### config.mk
export PLATFORM = ihp-sg13g2
export DESIGN_NAME = jolt80_cpu
export DESIGN_NICKNAME = d
export VERILOG_FILES = /design/src/rtl/jolt80_cpu.sv
export SDC_FILE = /design/constraint.sdc
export NUM_CORES = 1
export LEC_CHECK = 0
export ABC_AREA = 1
export BUFFER_PORTS_ARGS = -buffer_cell sg13g2_buf_2
export CAP_MARGIN = 10
export CORE_MARGIN = 22
export CORE_UTILIZATION = 36
export CTS_BUF_LIST = sg13g2_buf_4
export DETAILED_ROUTE_END_ITERATION = 12
export PLACE_DENSITY = 0.5
export SLEW_MARGIN = 5
export SYNTH_ARGS = -nofsm -noshare
export SYNTH_HDL_FRONTEND = slang
export SYNTH_SLANG_ARGS = --single-unit
### constraint.sdc
create_clock -name clk -period 2.3 [get_ports clk]
set_clock_uncertainty 0.2 [all_clocks]
set_input_delay 0.23 -clock clk [delete_from_list [all_inputs] [get_ports clk]]
set_output_delay 0.23 -clock clk [all_outputs]
set_load 0.005 [all_outputs]
### src/rtl/jolt80_cpu.sv
// jolt80_cpu: multi-cycle 8-bit CPU, 16-bit instructions, req/ready memory port with registered outputs
module jolt80_cpu (
    input  logic        clk,
    input  logic        reset,
    input  logic        interrupt,
    input  logic        data_ready,
    input  logic [15:0] temp_data_in,
    output logic [15:0] temp_data_out,
    output logic [15:0] data_inout_addr,
    output logic        data_acc_sz,
    output logic        data_inout_we,
    output logic        req_rdwr,
    output logic [7:0]  debug_vec
);
    typedef enum logic [1:0] {FETCH, FWAIT, EXEC, MWAIT} state_t;
    state_t state, state_n;
    logic [7:0] r [16];
    logic [15:0] pc, ipc, ir, rap, rbp, conds;
    logic z, c, n, v, ie, irq, take, is_add, is_sub, is_log, is_mem;
    logic [3:0] op, ra_i, rb_i;
    logic [7:0] imm, a_val, b_val, opnd, alu;
    logic [8:0] sum, dif;
    assign op = ir[15:12];
    assign ra_i = ir[11:8];
    assign rb_i = ir[7:4];
    assign imm = ir[7:0];
    assign a_val = r[ra_i];
    assign b_val = r[rb_i];
    assign opnd = (op == 4'h7 || op == 4'h8) ? imm : b_val;
    assign sum = {1'b0, a_val} + {1'b0, opnd};
    assign dif = {1'b0, a_val} - {1'b0, opnd};
    assign rap = {r[{ra_i[3:1], 1'b1}], r[{ra_i[3:1], 1'b0}]};
    assign rbp = {r[{rb_i[3:1], 1'b1}], r[{rb_i[3:1], 1'b0}]};
    assign is_add = op == 4'h0 || op == 4'h7;
    assign is_sub = op == 4'h1 || op == 4'h8;
    assign is_log = op == 4'h2 || op == 4'h3 || op == 4'h4;
    assign is_mem = op == 4'h9 || op == 4'hA;
    assign irq = ie && interrupt;
    // branch condition table indexed by the a field; 10-15 never taken
    assign conds = {6'b0, c & ~z, ~v, v, ~n, n, ~c, c, ~z, z, 1'b1};
    assign take = conds[ra_i];
    assign debug_vec = r[0];

    always_comb begin
        alu = a_val;
        case (op)
            4'h0, 4'h7: alu = sum[7:0];
            4'h1, 4'h8: alu = dif[7:0];
            4'h2:       alu = a_val & b_val;
            4'h3:       alu = a_val | b_val;
            4'h4:       alu = a_val ^ b_val;
            4'h5:       alu = b_val;
            4'h6:       alu = imm;
            default:    alu = a_val;
        endcase
    end

    always_comb begin
        state_n = state;
        case (state)
            FETCH: state_n = irq ? FETCH : FWAIT;
            FWAIT: state_n = data_ready ? EXEC : FWAIT;
            EXEC:  state_n = is_mem ? MWAIT : FETCH;
            MWAIT: state_n = data_ready ? FETCH : MWAIT;
        endcase
    end

    always_ff @(posedge clk) begin
        if (reset) begin
            state <= FETCH;
            pc <= 16'h0000;
            ipc <= 16'h0000;
            ir <= 16'h0000;
            {z, c, n, v, ie} <= 5'b0;
            for (int i = 0; i < 16; i++) r[i] <= 8'h00;
            req_rdwr <= 1'b0;
            data_inout_we <= 1'b0;
            data_inout_addr <= 16'h0000;
            data_acc_sz <= 1'b1;
            temp_data_out <= 16'h0000;
        end else begin
            state <= state_n;
            case (state)
                FETCH: begin
                    if (irq) begin
                        ipc <= pc;
                        pc <= 16'h0010;
                        ie <= 1'b0;
                    end else begin
                        req_rdwr <= 1'b1;
                        data_inout_addr <= pc;
                        data_acc_sz <= 1'b1;
                        data_inout_we <= 1'b0;
                    end
                end
                FWAIT: begin
                    if (data_ready) begin
                        ir <= temp_data_in;
                        pc <= pc + 16'd2;
                        req_rdwr <= 1'b0;
                        data_inout_we <= 1'b0;
                    end
                end
                EXEC: begin
                    if (op <= 4'h7) r[ra_i] <= alu;
                    if (is_add || is_sub || is_log) begin
                        z <= alu == 8'h00;
                        n <= alu[7];
                    end
                    if (is_add) begin
                        c <= sum[8];
                        v <= (a_val[7] == opnd[7]) && (sum[7] != a_val[7]);
                    end
                    if (is_sub) begin
                        c <= ~dif[8];
                        v <= (a_val[7] != opnd[7]) && (dif[7] != a_val[7]);
                    end
                    if (op == 4'hB && take) pc <= pc + {{7{imm[7]}}, imm, 1'b0};
                    if (op == 4'hC) pc <= rap;
                    if (op == 4'hE && ra_i == 4'h0) ie <= 1'b1;
                    if (op == 4'hE && ra_i == 4'h1) ie <= 1'b0;
                    if (op == 4'hE && ra_i == 4'h2) begin
                        pc <= ipc;
                        ie <= 1'b1;
                    end
                    if (is_mem) begin
                        req_rdwr <= 1'b1;
                        data_inout_addr <= rbp;
                        data_acc_sz <= 1'b0;
                        data_inout_we <= op == 4'hA;
                        temp_data_out <= {8'h00, a_val};
                    end
                end
                MWAIT: begin
                    if (data_ready) begin
                        if (op == 4'h9) r[ra_i] <= temp_data_in[7:0];
                        req_rdwr <= 1'b0;
                        data_inout_we <= 1'b0;
                    end
                end
            endcase
        end
    end
endmodule

Word level (Yosys, flattened, before mapping)
Memories as Yosys holds them, arrays and structs flattened. A register that Yosys moved wholly into a read port is not among the register bits.
Index checks and enable logic that the tools add are counted.
Cells by class
  add/subtract/negate cells: 4
  $lt $le $gt $ge: 2
  equal/unequal tests: 29
  multiplexer cells: 63
  bitwise operators: 10
  reductions and logical operators: 35
Operators with widths (count)
  $mux W16: 7
  $pmux W8 S7: 1
  $mux W4: 13
  $pmux W16 S3: 1
  $pmux W16 S2: 1
  $mux W1: 28
  $eq A4 B4 Y1 const B: 6
  $mux W8: 3
  $add A16 B16 Y16: 1
  $add A16 B2 Y16 const B: 1
  $eq A4 B3 Y1 const B: 4
  $eq A4 B2 Y1 const B: 3
  $reduce_and A2 Y1: 5
  $add A8 B8 Y9: 1
  $reduce_and A3 Y1: 3
  $sub A8 B8 Y9: 1
  $and A8 B8 Y8: 1
  $eq A4 B1 Y1 const B: 2
  $logic_not A4 Y1: 2
  $logic_not A8 Y1: 1
  $logic_or A1 B1 Y1: 8
  $ne A2 B2 Y1 const B: 4
  $ne A4 B4 Y1 const B: 2
  $or A8 B8 Y8: 1
  other kinds (23): 43
Storage, ports and cells
  bits in registers: 82
  bits in writable memories: 128
  input port bits: 20
  output and inout bits: 43
  logic and storage cells: 158
  memories kept: 1
Memories
  r: words 16, width 8, rd ports 7, clocked after Yosys merged registers in 6, write ports 16, RTL line 17  | logic [7:0] r [16];

Logic depth before layout (Yosys ltp)
Gate-level depths: netlist of run 1.
  word-level depth: 9
  gate-level depth with buffers: 29
  mapped depth without buffers: 27

Worst setup path after synthesis of run 1
No wires, ideal clock.
  kind: register to register
  from: reg with a tool-made name
  to: mem r[12][7]
  setup time: 0.119 ns
  arrival: 2.019 ns
  data required time: 1.981 ns
  path slack: -0.038 ns
  cell stages (with the launch flop): 26
  path buffers: 9
  clock period less this slack: 2.338 ns
  path through: dfrbpq_1 -> buf_16 -> buf_16 -> buf_16 -> buf_8 -> buf_8 -> buf_8 -> buf_8 -> o21ai_1 -> o21ai_1 -> nand3_1 -> nand2_2 -> nand2_1 -> o21ai_1 -> xnor2_1 -> inv_2 -> nand2_2 -> nand3_1 -> nand2_1 -> nor2b_2 -> nor2b_2 -> nand3_1 -> buf_8 -> buf_16 -> nand3_1 -> nand2_2
RTL lines (RTL line)
  to (decl): 17

==> impl_metrics.py, run 1 <==
metrics = {
    "clock_tree": {
        "cts_buffers": 51,
        "cts_num_sinks": 218,
        "clk_latency_ps": 440,
        "cts.clk_slew.worst_paths_ps": 50,
        "h-tree-depth": 3,
        "cts_root_buf": "buf_4",
        "cts_tree": "done",
        "max-clock-path-buffers": 3,
    },
    "finish": {
        "final_core_util_pct": 45.2,
        "multi_input_comb_area_mm2": 0.0143,
        "ff_latch_area_mm2": 0.0107,
        "fillers": 5105,
        "syn_to_final_growth_pct": 23.9,
        "final_area_mm2": 0.0357,
        "drive_gt1_share_pct": 13.0,
        "finalNetCount": 3051,
    },
    "pwr": {
        "sw_frac_of_total_pct": 26.7,
        "power_frac_comb_pct": 27.4,
        "leakage_nw": 2830,
        "p_int_mw": 7.43,
        "irDropWorstVdd_mv": 14.8,
        "switchingPower_mw": 2.71,
        "seqPwrFrac_pct": 52.5,
        "p_clk_share_pct": 20.1,
        "powerDensity_mw_per_mm2": 284,
    },
    "timing": {
        "holdWs_ps": 94.0,
        "fin_setup_tns_ps": -33490,
        "drv_fanout": 0,
        "finalCriticalPeriod_ps": 2690,
        "slew_headroom_pct": 71.2,
        "worst_slew_pin_slew_ps": 721,
        "maxSlewViolCount": 0,
        "hold_violations": 0,
        "rsz0062_at_grt": "true",
        "setup_ws_ps": -394,
        "fmax_mhz": 371,
        "fin_crit_sh_pct": 117,
        "setup_viol": 133,
    },
    "critical_path": {
        "start_kind": "flop",
        "end_kind": "flop",
        "cp_data_required_time_ps": 2410,
        "worstSetupPathType": "reg2reg",
        "worstPathMaxFanout": 7,
        "critPathArrivalTime_ps": 2810,
    },
    "worst_hold_path": {
        "hp-class": "reg2reg",
    },
    "logic_synthesis": {
        "ys.flop_type": "dfrbpq_1",
        "ys_seq_elements": 218,
        "netlist_area_mm2": 0.0288,
        "ys_types": 37,
        "synth-seq-area-share_pct": 37.0,
        "postSynthCellCount": 2252,
        "synth_warnings": 1,
        "synth_area_per_cell_um2": 12.8,
    },
    "job": {
        "cap_violations": 0,
    },
    "floorplan": {
        "initial_core_util_pct": 36.5,
        "core_area_mm2": 0.0791,
        "die_y_um": 327,
        "num_rows": 74,
        "pin_count": 63,
        "die-area_mm2": 0.107,
        "nWellTaps": 0,
        "die_w_um": 327,
    },
    "placed_design": {
        "dpl.hpwl_um": 71000,
        "placedInstanceArea_mm2": 0.0332,
        "place_congestion": 0.528,
        "dp_slack_ps": -545,
        "portBuffers": 54,
    },
    "grt": {
        "grt-busiest-layer": "Metal2",
        "use_metal4_pct": 0.208,
        "grt_use_metal2_pct": 24.5,
        "track_usage_pct": 10.5,
        "use_metal3_pct": 18.0,
        "grt_max_degree": 9,
        "grt-ovfl-total": 0,
        "grt_antenna_before_repair": 0,
        "grt_pass1_vias": 17427,
        "grt_pass1_wl_um": 128000,
    },
    "drt": {
        "avgViaCountPerCell": 5.81,
        "ant_nets": 0,
        "wl_per_cell_um": 28.3,
        "drt_iter0_drc": 1134,
        "num_vias": 17801,
        "dr.pass1.iters": 5,
        "wirelength_um": 86800,
        "drc": 0,
    },
    "outcome": {
        "status": "complete, but fails checks",
        "violations": "negative setup slack",
    },
}
[what timing repair did]
item                                   in CTS  in global routing
gates resized for setup                    54                 56
setup buffers                              66                 36
hold buffers                               19                  0
endpoints found under the hold margin      38                  0
setup endpoints to repair                 132                141
pin swaps                                  32                 54
[critical path, cell delays in order (launching register included)]
cell	delay (ps)
dfrbpq_2	290
buf_8	130
buf_1	80
nand2_1	70
nand3_1	60
nand3_1	80
nand3_1	50
nand2_2	130
buf_2	130
a21oi_2	80
nand2_2	70
o21ai_1	140
nand2_2	80
nand2b_2	50
nand2_2	60
nand2_2	40
nand2_2	50
nand2_2	40
nand2_2	60
nand2_2	40
nand2_2	70
nand3_1	50
nand3_1	100
nand3_1	80
buf_4	120
buf_1	90
nand3_1	80
nand2_2	40
[cell usage in the layout, fill, tap and decap left out, drive strengths merged]
cell           n
tielo          8
nand2        468
nand2b        34
a22oi         18
antennanp      1
nor2b         12
nor3          20
a21oi        252
xor2          13
nor2         126
a221oi        28
nand3        213
and2           9
a21o          16
or2            1
dfrbpq       218
dlygate4sd3   19
tiehi        218
nand3b         9
o21ai        363
and3           3
mux2           1
xnor2          7
inv          256
buf          746
nand4          3
[layout make-up]
class / count / area share [%]
Timing Repair Buffer: 708 / 18.8
Tie cell: 226 / 4.59
Inverter: 230 / 3.71
Clock buffer: 57 / 2.32
Multi-Input combinational cell: 1596 / 40.1
Sequential cell: 218 / 29.9
Clock inverter: 26 / 0.472
Antenna cell: 1 / 0.0152
[through the flow]
| step | std cells | total power [mW] |
|---|---|---|
| finish | 3062 | 10.1 |
| global route | 3061 | 10.6 |
| CTS | 3048 | 9.97 |
| detailed placement | 2882 | 7.78 |
| global placement | 2882 | 7.78 |
| floorplan | 2476 | 6.82 |
[Yosys cell counts, drive strengths merged (12+ instances only)]
master  number  share of area, %
nand2b      34               1.1
xor2        13              0.65
o21ai      363                11
nor2b       12              0.42
a221oi      28               1.4
inv        230               4.6
a22oi       18              0.68
a21oi      252               8.0
nand3      213               6.7
nand2      468                12
buf        206               9.4
dfrbpq     218                37
nor2       126               3.3
a21o        16              0.70
nor3        20              0.65
[power by group through the flow]
stage          logic (mW)  clock network [mW]  registers (mW)
6_report             2.78                2.04            5.33
5_1_grt              3.01                2.23            5.33
4_1_cts              2.59                2.06            5.33
3_5_place_dp         2.39                   0            5.40
3_3_place_gp         2.38                   0            5.39
2_1_floorplan        1.48                   0            5.34
[layer usage]
metal / up-vias / wire length (um)
Metal1: 8976 / -
Metal2: 8190 / 41800
Metal3: 622 / 40600
Metal4: 13 / 4250
Metal5: - / 32
[kinds of logic (layout without fill, tap and decap cells)]
group	after synthesis	count (layout)	synth area share [%]
AOI/OAI and AO/OA	677	677	22.3
xor gates and xnor gates	20	20	1.01
buffers and inverters	436	1021	14.0
DFF	218	218	37.0
muxes	1	1	0.0692
other	2	227	0.0503
and+or+nand+nor	898	898	25.6
[final timing paths]
check	startpoint	to	slack [ps]	depth (start not counted)
setup / recovery	flop	r[11][7]	-390	27
hold / removal	r[2][4]	r[2][4]	90	2
setup reg to reg	flop	r[11][7]	-390	27
hold reg to reg	r[2][4]	r[2][4]	90	2
[sequential cells by signal, summed over array words and instances (netlist names), named ones only]
| signal | cells |
|---|---|
| n | 1 |
| v | 1 |
| state | 2 |
| temp_data_out | 8 |
| pc | 16 |
| ir | 16 |
| r | 128 |
| data_acc_sz | 1 |
| z | 1 |
| ipc | 16 |
| c | 1 |
| req_rdwr | 1 |
| data_inout_addr | 16 |
| ie | 1 |
| data_inout_we | 1 |
Note: power is estimated with default switching activity, not from simulation.
==> run 2: changes to the inputs <==
--- a/config.mk
+++ b/config.mk
@@ -6,13 +6,13 @@
 export NUM_CORES = 1
 export LEC_CHECK = 0
 export ABC_AREA = 1
-export BUFFER_PORTS_ARGS = -buffer_cell sg13g2_buf_2
 export CAP_MARGIN = 10
 export CORE_MARGIN = 22
 export CORE_UTILIZATION = 36
 export CTS_BUF_LIST = sg13g2_buf_4
 export DETAILED_ROUTE_END_ITERATION = 12
-export PLACE_DENSITY = 0.5
+export DONT_BUFFER_PORTS = 1
+export PLACE_DENSITY = 0.49
 export SLEW_MARGIN = 5
 export SYNTH_ARGS = -nofsm -noshare
 export SYNTH_HDL_FRONTEND = slang
==> run 2 against run 1 <==
Compared with the run above:
- the flow still finishes with violations (negative setup slack)
- combinational power grew 5%
- sequential share of layout area shrank 0.62 points
- critical endpoint is now r[7][6]
- flip-flop and latch count is the same
- critical path type unchanged
- setup slack lost 20 ps
- critical path depth is the same
- register-to-register slack lost 20 ps
==> impl_metrics.py, run 2 (same netlist as run 1, synthesis figures left out) <==
metrics = {
    "placed_design": {
        "place_congestion": 0.523,
        "portBuffers": 0,
        "dpl.hpwl_um": 71000,
        "dp_cells": 2844,
    },
    "drt": {
        "dr_wl_metal4_um": 4620,
        "wl_per_cell_um": 29.0,
        "num_vias": 18067,
        "ant_nets": 0,
        "dr.pass1.iters": 7,
        "route.metal3.wl_um": 42500,
        "avgViaCountPerCell": 5.83,
        "drc": 0,
        "drt_iter0_drc": 1164,
        "wl_metal2_um": 42700,
        "wirelength_um": 89900,
    },
    "finish": {
        "final_common_cell": "buf_1",
        "syn_to_final_growth_pct": 26.6,
        "fin_cells": 3098,
        "top_register": "r",
        "final_core_util_pct": 46.2,
        "insertedDiodeCount": 0,
        "drive_gt1_share_pct": 12.9,
        "largest_reg_flops": 128,
        "fillers": 5010,
        "mostFrequentLayoutCells": "538 x buf_1, 385 x nand2_1, 363 x o21ai_1",
        "finalNetCount": 3088,
    },
    "pwr": {
        "leakage_nw": 2820,
        "power_frac_comb_pct": 28.3,
        "seqPwrFrac_pct": 51.7,
        "p_clk_share_pct": 20.0,
        "sw_frac_of_total_pct": 26.7,
        "powerDensity_mw_per_mm2": 283,
        "irDropWorstVdd_mv": 16.7,
        "p_int_mw": 7.57,
        "switchingPower_mw": 2.75,
    },
    "timing": {
        "setup_viol": 120,
        "fmax_mhz": 368,
        "maxSlewViolCount": 0,
        "finalCriticalPeriod_ps": 2710,
        "fin_crit_sh_pct": 118,
        "rsz0062_at_grt": "true",
        "worst_slew_pin_slew_ps": 612,
        "drv_fanout": 0,
        "hold_violations": 0,
        "slew_headroom_pct": 75.6,
        "setup_ws_ps": -414,
    },
    "clock_tree": {
        "cts_buffers": 52,
        "h-tree-depth": 3,
        "cts_root_buf": "buf_4",
        "clk_latency_ps": 450,
        "cts_num_sinks": 218,
        "cts_tree": "done",
        "cts.clk_slew.worst_paths_ps": 50,
        "max-clock-path-buffers": 3,
    },
    "outcome": {
        "status": "complete, but fails checks",
        "violations": "negative setup slack",
    },
    "grt": {
        "grt_pass1_vias": 17563,
        "grt_pass1_wl_um": 130000,
        "grt_antenna_before_repair": 0,
        "track_usage_pct": 10.8,
        "grt_max_degree": 29,
        "grt-ovfl-total": 0,
    },
    "job": {
        "cap_violations": 0,
    },
    "floorplan": {
        "core_area_mm2": 0.0791,
        "die-area_mm2": 0.107,
        "pin_count": 63,
        "initial_core_util_pct": 36.5,
        "nWellTaps": 0,
        "num_rows": 74,
        "die_w_um": 327,
        "die_y_um": 327,
    },
    "critical_path": {
        "end_kind": "flop",
        "cp_data_required_time_ps": 2420,
        "worstPathMaxFanout": 7,
        "start_kind": "flop",
        "worstSetupPathType": "reg2reg",
        "critPathArrivalTime_ps": 2830,
    },
    "worst_hold_path": {
        "hp-class": "in2reg",
        "min-delay-start": "reset",
    },
}
-- run 2: layer usage --
metal	global-route usage (%)	part of all wire, %	vias up
Metal1	-	-	9061
Metal2	24.6	48	8373
Metal3	18.4	47	627
Metal4	0.707	5.1	6
Metal5	0	0.029	-
-- run 2: worst paths after layout --
path | end | slack (ps) | cells past startpoint
max | r[7][6] | -410 | 27
min | r[1][0] | 50 | 6
max reg2reg | r[7][6] | -410 | 27
min reg2reg | r[8][6] | 100 | 2
-- run 2: power by group through the flow --
stage	registers [mW]	clock network, mW	logic, mW
after floorplan	5.34	0	1.48
after global placement	5.41	0	2.32
after detailed placement	5.41	0	2.33
after CTS	5.34	2.08	2.62
after global routing	5.34	2.25	3.15
final	5.34	2.06	2.93
-- run 2: cell type report --
class                      count  area, um2  area share [%]
inverter                     230       1320            3.62
multi-input combinational   1596      14400            39.4
tie                          226       1640            4.49
clock inverter                27        181           0.497
timing repair buffer         744       7450            20.4
clock buffer                  57        827            2.27
sequential                   218      10700            29.3
-- run 2: metrics by stage --
stage	area (um2)	power, mW	setup slack [ps]	TNS, ps	hold slack (ps)
floorplan	30500	6.82	-11.0	-107	66.6
global placement	32900	7.72	-404	-32910	78.7
detailed placement	32900	7.73	-454	-37300	84.0
CTS	35600	10.0	-402	-34220	1.08
global route	36500	10.7	-620	-57290	29.1
finish	36500	10.3	-414	-33590	54.7
-- run 2: worst max-delay path, stage by stage, from the launching register on --
cell and delay (ps):
dfrbpq_2 250, buf_8 110, buf_16 80, a21oi_2 60, o21ai_1 60, nand3_1 180
nand2_2 80, nand2_2 100, nand3_1 90, nand2_2 60, nand2_2 50, nand2_2 70
o21ai_1 150, nand2_2 90, nand2_2 40, nand2_2 60, nand2_2 40, nand2_2 60
nand2_2 40, nand2_2 80, buf_1 80, nand3_1 40, nand3_1 100, nand2b_1 120
buf_8 120, buf_8 80, nand3_1 30, nand2_1 60
-- run 2: timing repair --
item                       CTS  global route
cloned                       0             0
pin swaps                   37            86
setup buffers               97            75
hold buffers                42             1
resized for setup           48           111
hold endpoints to repair   157             1
setup endpoints to repair  129           151
==> run 3: changes to the inputs <==
--- a/config.mk
+++ b/config.mk
@@ -12,6 +12,7 @@
 export CTS_BUF_LIST = sg13g2_buf_4
 export DETAILED_ROUTE_END_ITERATION = 12
 export DONT_BUFFER_PORTS = 1
+export MAX_ROUTING_LAYER = Metal4
 export PLACE_DENSITY = 0.49
 export SLEW_MARGIN = 5
 export SYNTH_ARGS = -nofsm -noshare
==> run 3 against run 2 <==
Compared with the run above:
- first-iteration DRC count increased by 0.43%
- power increased by 0.15%
- via count decreased by 0.14%
- critical path depth decreased by 2
- largest cell class unchanged
- routed wire length about the same
- fmax decreased by 0.50%
- the run still ends with negative setup slack unresolved
- global-route usage increased by 4.1 points
==> impl_metrics.py, run 3 (same netlist as run 1, synthesis figures left out) <==
metrics = {
    "outcome": {
        "status": "complete, but fails checks",
        "violations": "negative setup slack",
    },
    "clock_tree": {
        "cts_root_buf": "buf_4",
        "max-clock-path-buffers": 3,
        "cts_buffers": 52,
        "cts.clk_slew.worst_paths_ps": 50,
        "cts_num_sinks": 218,
        "cts_tree": "done",
        "h-tree-depth": 3,
        "clk_latency_ps": 450,
    },
    "grt": {
        "grt_max_degree": 29,
        "grt-ovfl-total": 0,
        "track_usage_pct": 14.9,
        "grt_pass1_vias": 17711,
        "grt_antenna_before_repair": 1,
        "grt_pass1_wl_um": 130000,
    },
    "timing": {
        "worst_slew_pin_slew_ps": 527,
        "setup_ws_ps": -428,
        "slew_headroom_pct": 79.0,
        "maxSlewViolCount": 0,
        "finalCriticalPeriod_ps": 2730,
        "fin_crit_sh_pct": 119,
        "drv_fanout": 0,
        "setup_viol": 120,
        "rsz0062_at_grt": "true",
        "fmax_mhz": 367,
        "hold_violations": 0,
    },
    "critical_path": {
        "cp_data_required_time_ps": 2420,
        "end_kind": "flop",
        "critPathArrivalTime_ps": 2840,
        "path_buf_inv": 7,
        "path_delay_family": "simple AND/OR/NAND/NOR gates",
        "worstPathMaxFanout": 8,
        "start_kind": "flop",
        "worstSetupPathType": "reg2reg",
        "worst_path_max_delay_cell": "dfrbpq_2",
        "cp_common_cell": "nand2_2",
        "slowest_delay_ps": 260,
    },
    "floorplan": {
        "nWellTaps": 0,
        "pin_count": 63,
        "initial_core_util_pct": 36.5,
        "die_w_um": 327,
        "die-area_mm2": 0.107,
        "core_area_mm2": 0.0791,
        "die_y_um": 327,
        "num_rows": 74,
    },
    "drt": {
        "avgViaCountPerCell": 5.82,
        "ant_nets": 0,
        "dr.pass1.iters": 5,
        "drt_iter0_drc": 1169,
        "num_vias": 18042,
        "wl_per_cell_um": 29.0,
        "wirelength_um": 89900,
        "drc": 0,
    },
    "finish": {
        "drive_gt1_share_pct": 13.2,
        "top_register": "r",
        "syn_to_final_growth_pct": 26.8,
        "finalNetCount": 3087,
        "fin_cells": 3098,
        "largest_reg_flops": 128,
        "mostFrequentLayoutCells": "536 x buf_1, 378 x nand2_1, 363 x o21ai_1",
        "fillers": 5011,
        "final_common_cell": "buf_1",
    },
    "worst_hold_path": {
        "min-delay-start": "reset",
        "hp-class": "in2reg",
    },
    "pwr": {
        "finalPower_mw": 10.3,
        "irDropWorstVdd_mv": 16.6,
        "powerDensity_mw_per_mm2": 283,
        "leakage_nw": 2810,
    },
    "placed_design": {
        "place_congestion": 0.648,
        "portBuffers": 0,
        "dp_slack_ps": -454,
        "dp_cells": 2844,
        "dpl.hpwl_um": 71000,
    },
    "job": {
        "cap_violations": 0,
    },
}
[run 3: layout make-up]
type | instances | area (um2) | share of cell area, %
Multi-Input combinational cell | 1596 | 14400 | 39.4
Sequential cell | 218 | 10700 | 29.2
Timing Repair Buffer | 743 | 7470 | 20.4
Tie cell | 226 | 1640 | 4.49
Inverter | 230 | 1340 | 3.67
Clock buffer | 57 | 827 | 2.26
Clock inverter | 27 | 181 | 0.496
Antenna cell | 1 | 5.44 | 0.0149
[run 3: what timing repair did]
action | 4_1_cts | 5_1_grt
setup buffers | 97 | 76
endpoints found under the hold margin | 157 | 1
pin swaps | 37 | 90
resized for setup | 48 | 122
hold buffers | 42 | 1
setup endpoints to repair | 129 | 151
gates cloned | 0 | 0
[run 3: path summary, 6_finish.rpt]
check            end  slack [ps]  cells past startpoint
min          r[1][0]          50                      6
min reg2reg  ipc[14]          90                      2
max reg2reg  r[7][6]        -430                     25
max          r[7][6]        -430                     25
[run 3: where the power goes]
group | internal, mW | switching, mW
combinational | 1.37 | 1.56
sequential | 5.25 | 0.0840
clock | 0.960 | 1.10
total | 7.59 | 2.75
[run 3: metal layers]
layer   wire, um  GRT usage (%)
Metal5         0              -
Metal3     42600           18.4
Metal2     42400           24.4
Metal4      4920          0.886
[run 3: worst reg2reg max path: cells and delay by family (launching register included)]
family,cells,stage delay [ps]
DFF,1,260
and+or+nand+nor,15,1080
xor gates and xnor gates,1,180
buffers and inverters,7,640
AOI/OAI and AO/OA,2,260
[run 3: metrics by stage]
step	setup TNS (ps)	utilization (%)	hold WS (ps)	instance area, um2
after floorplan	-107	-	66.6	30500
after global placement	-32910	41.6	78.7	32900
after detailed placement	-37300	41.6	84.0	32900
after CTS	-34220	45.0	1.08	35600
after global routing	-56730	46.2	32.2	36600
final	-34070	46.2	50.8	36600
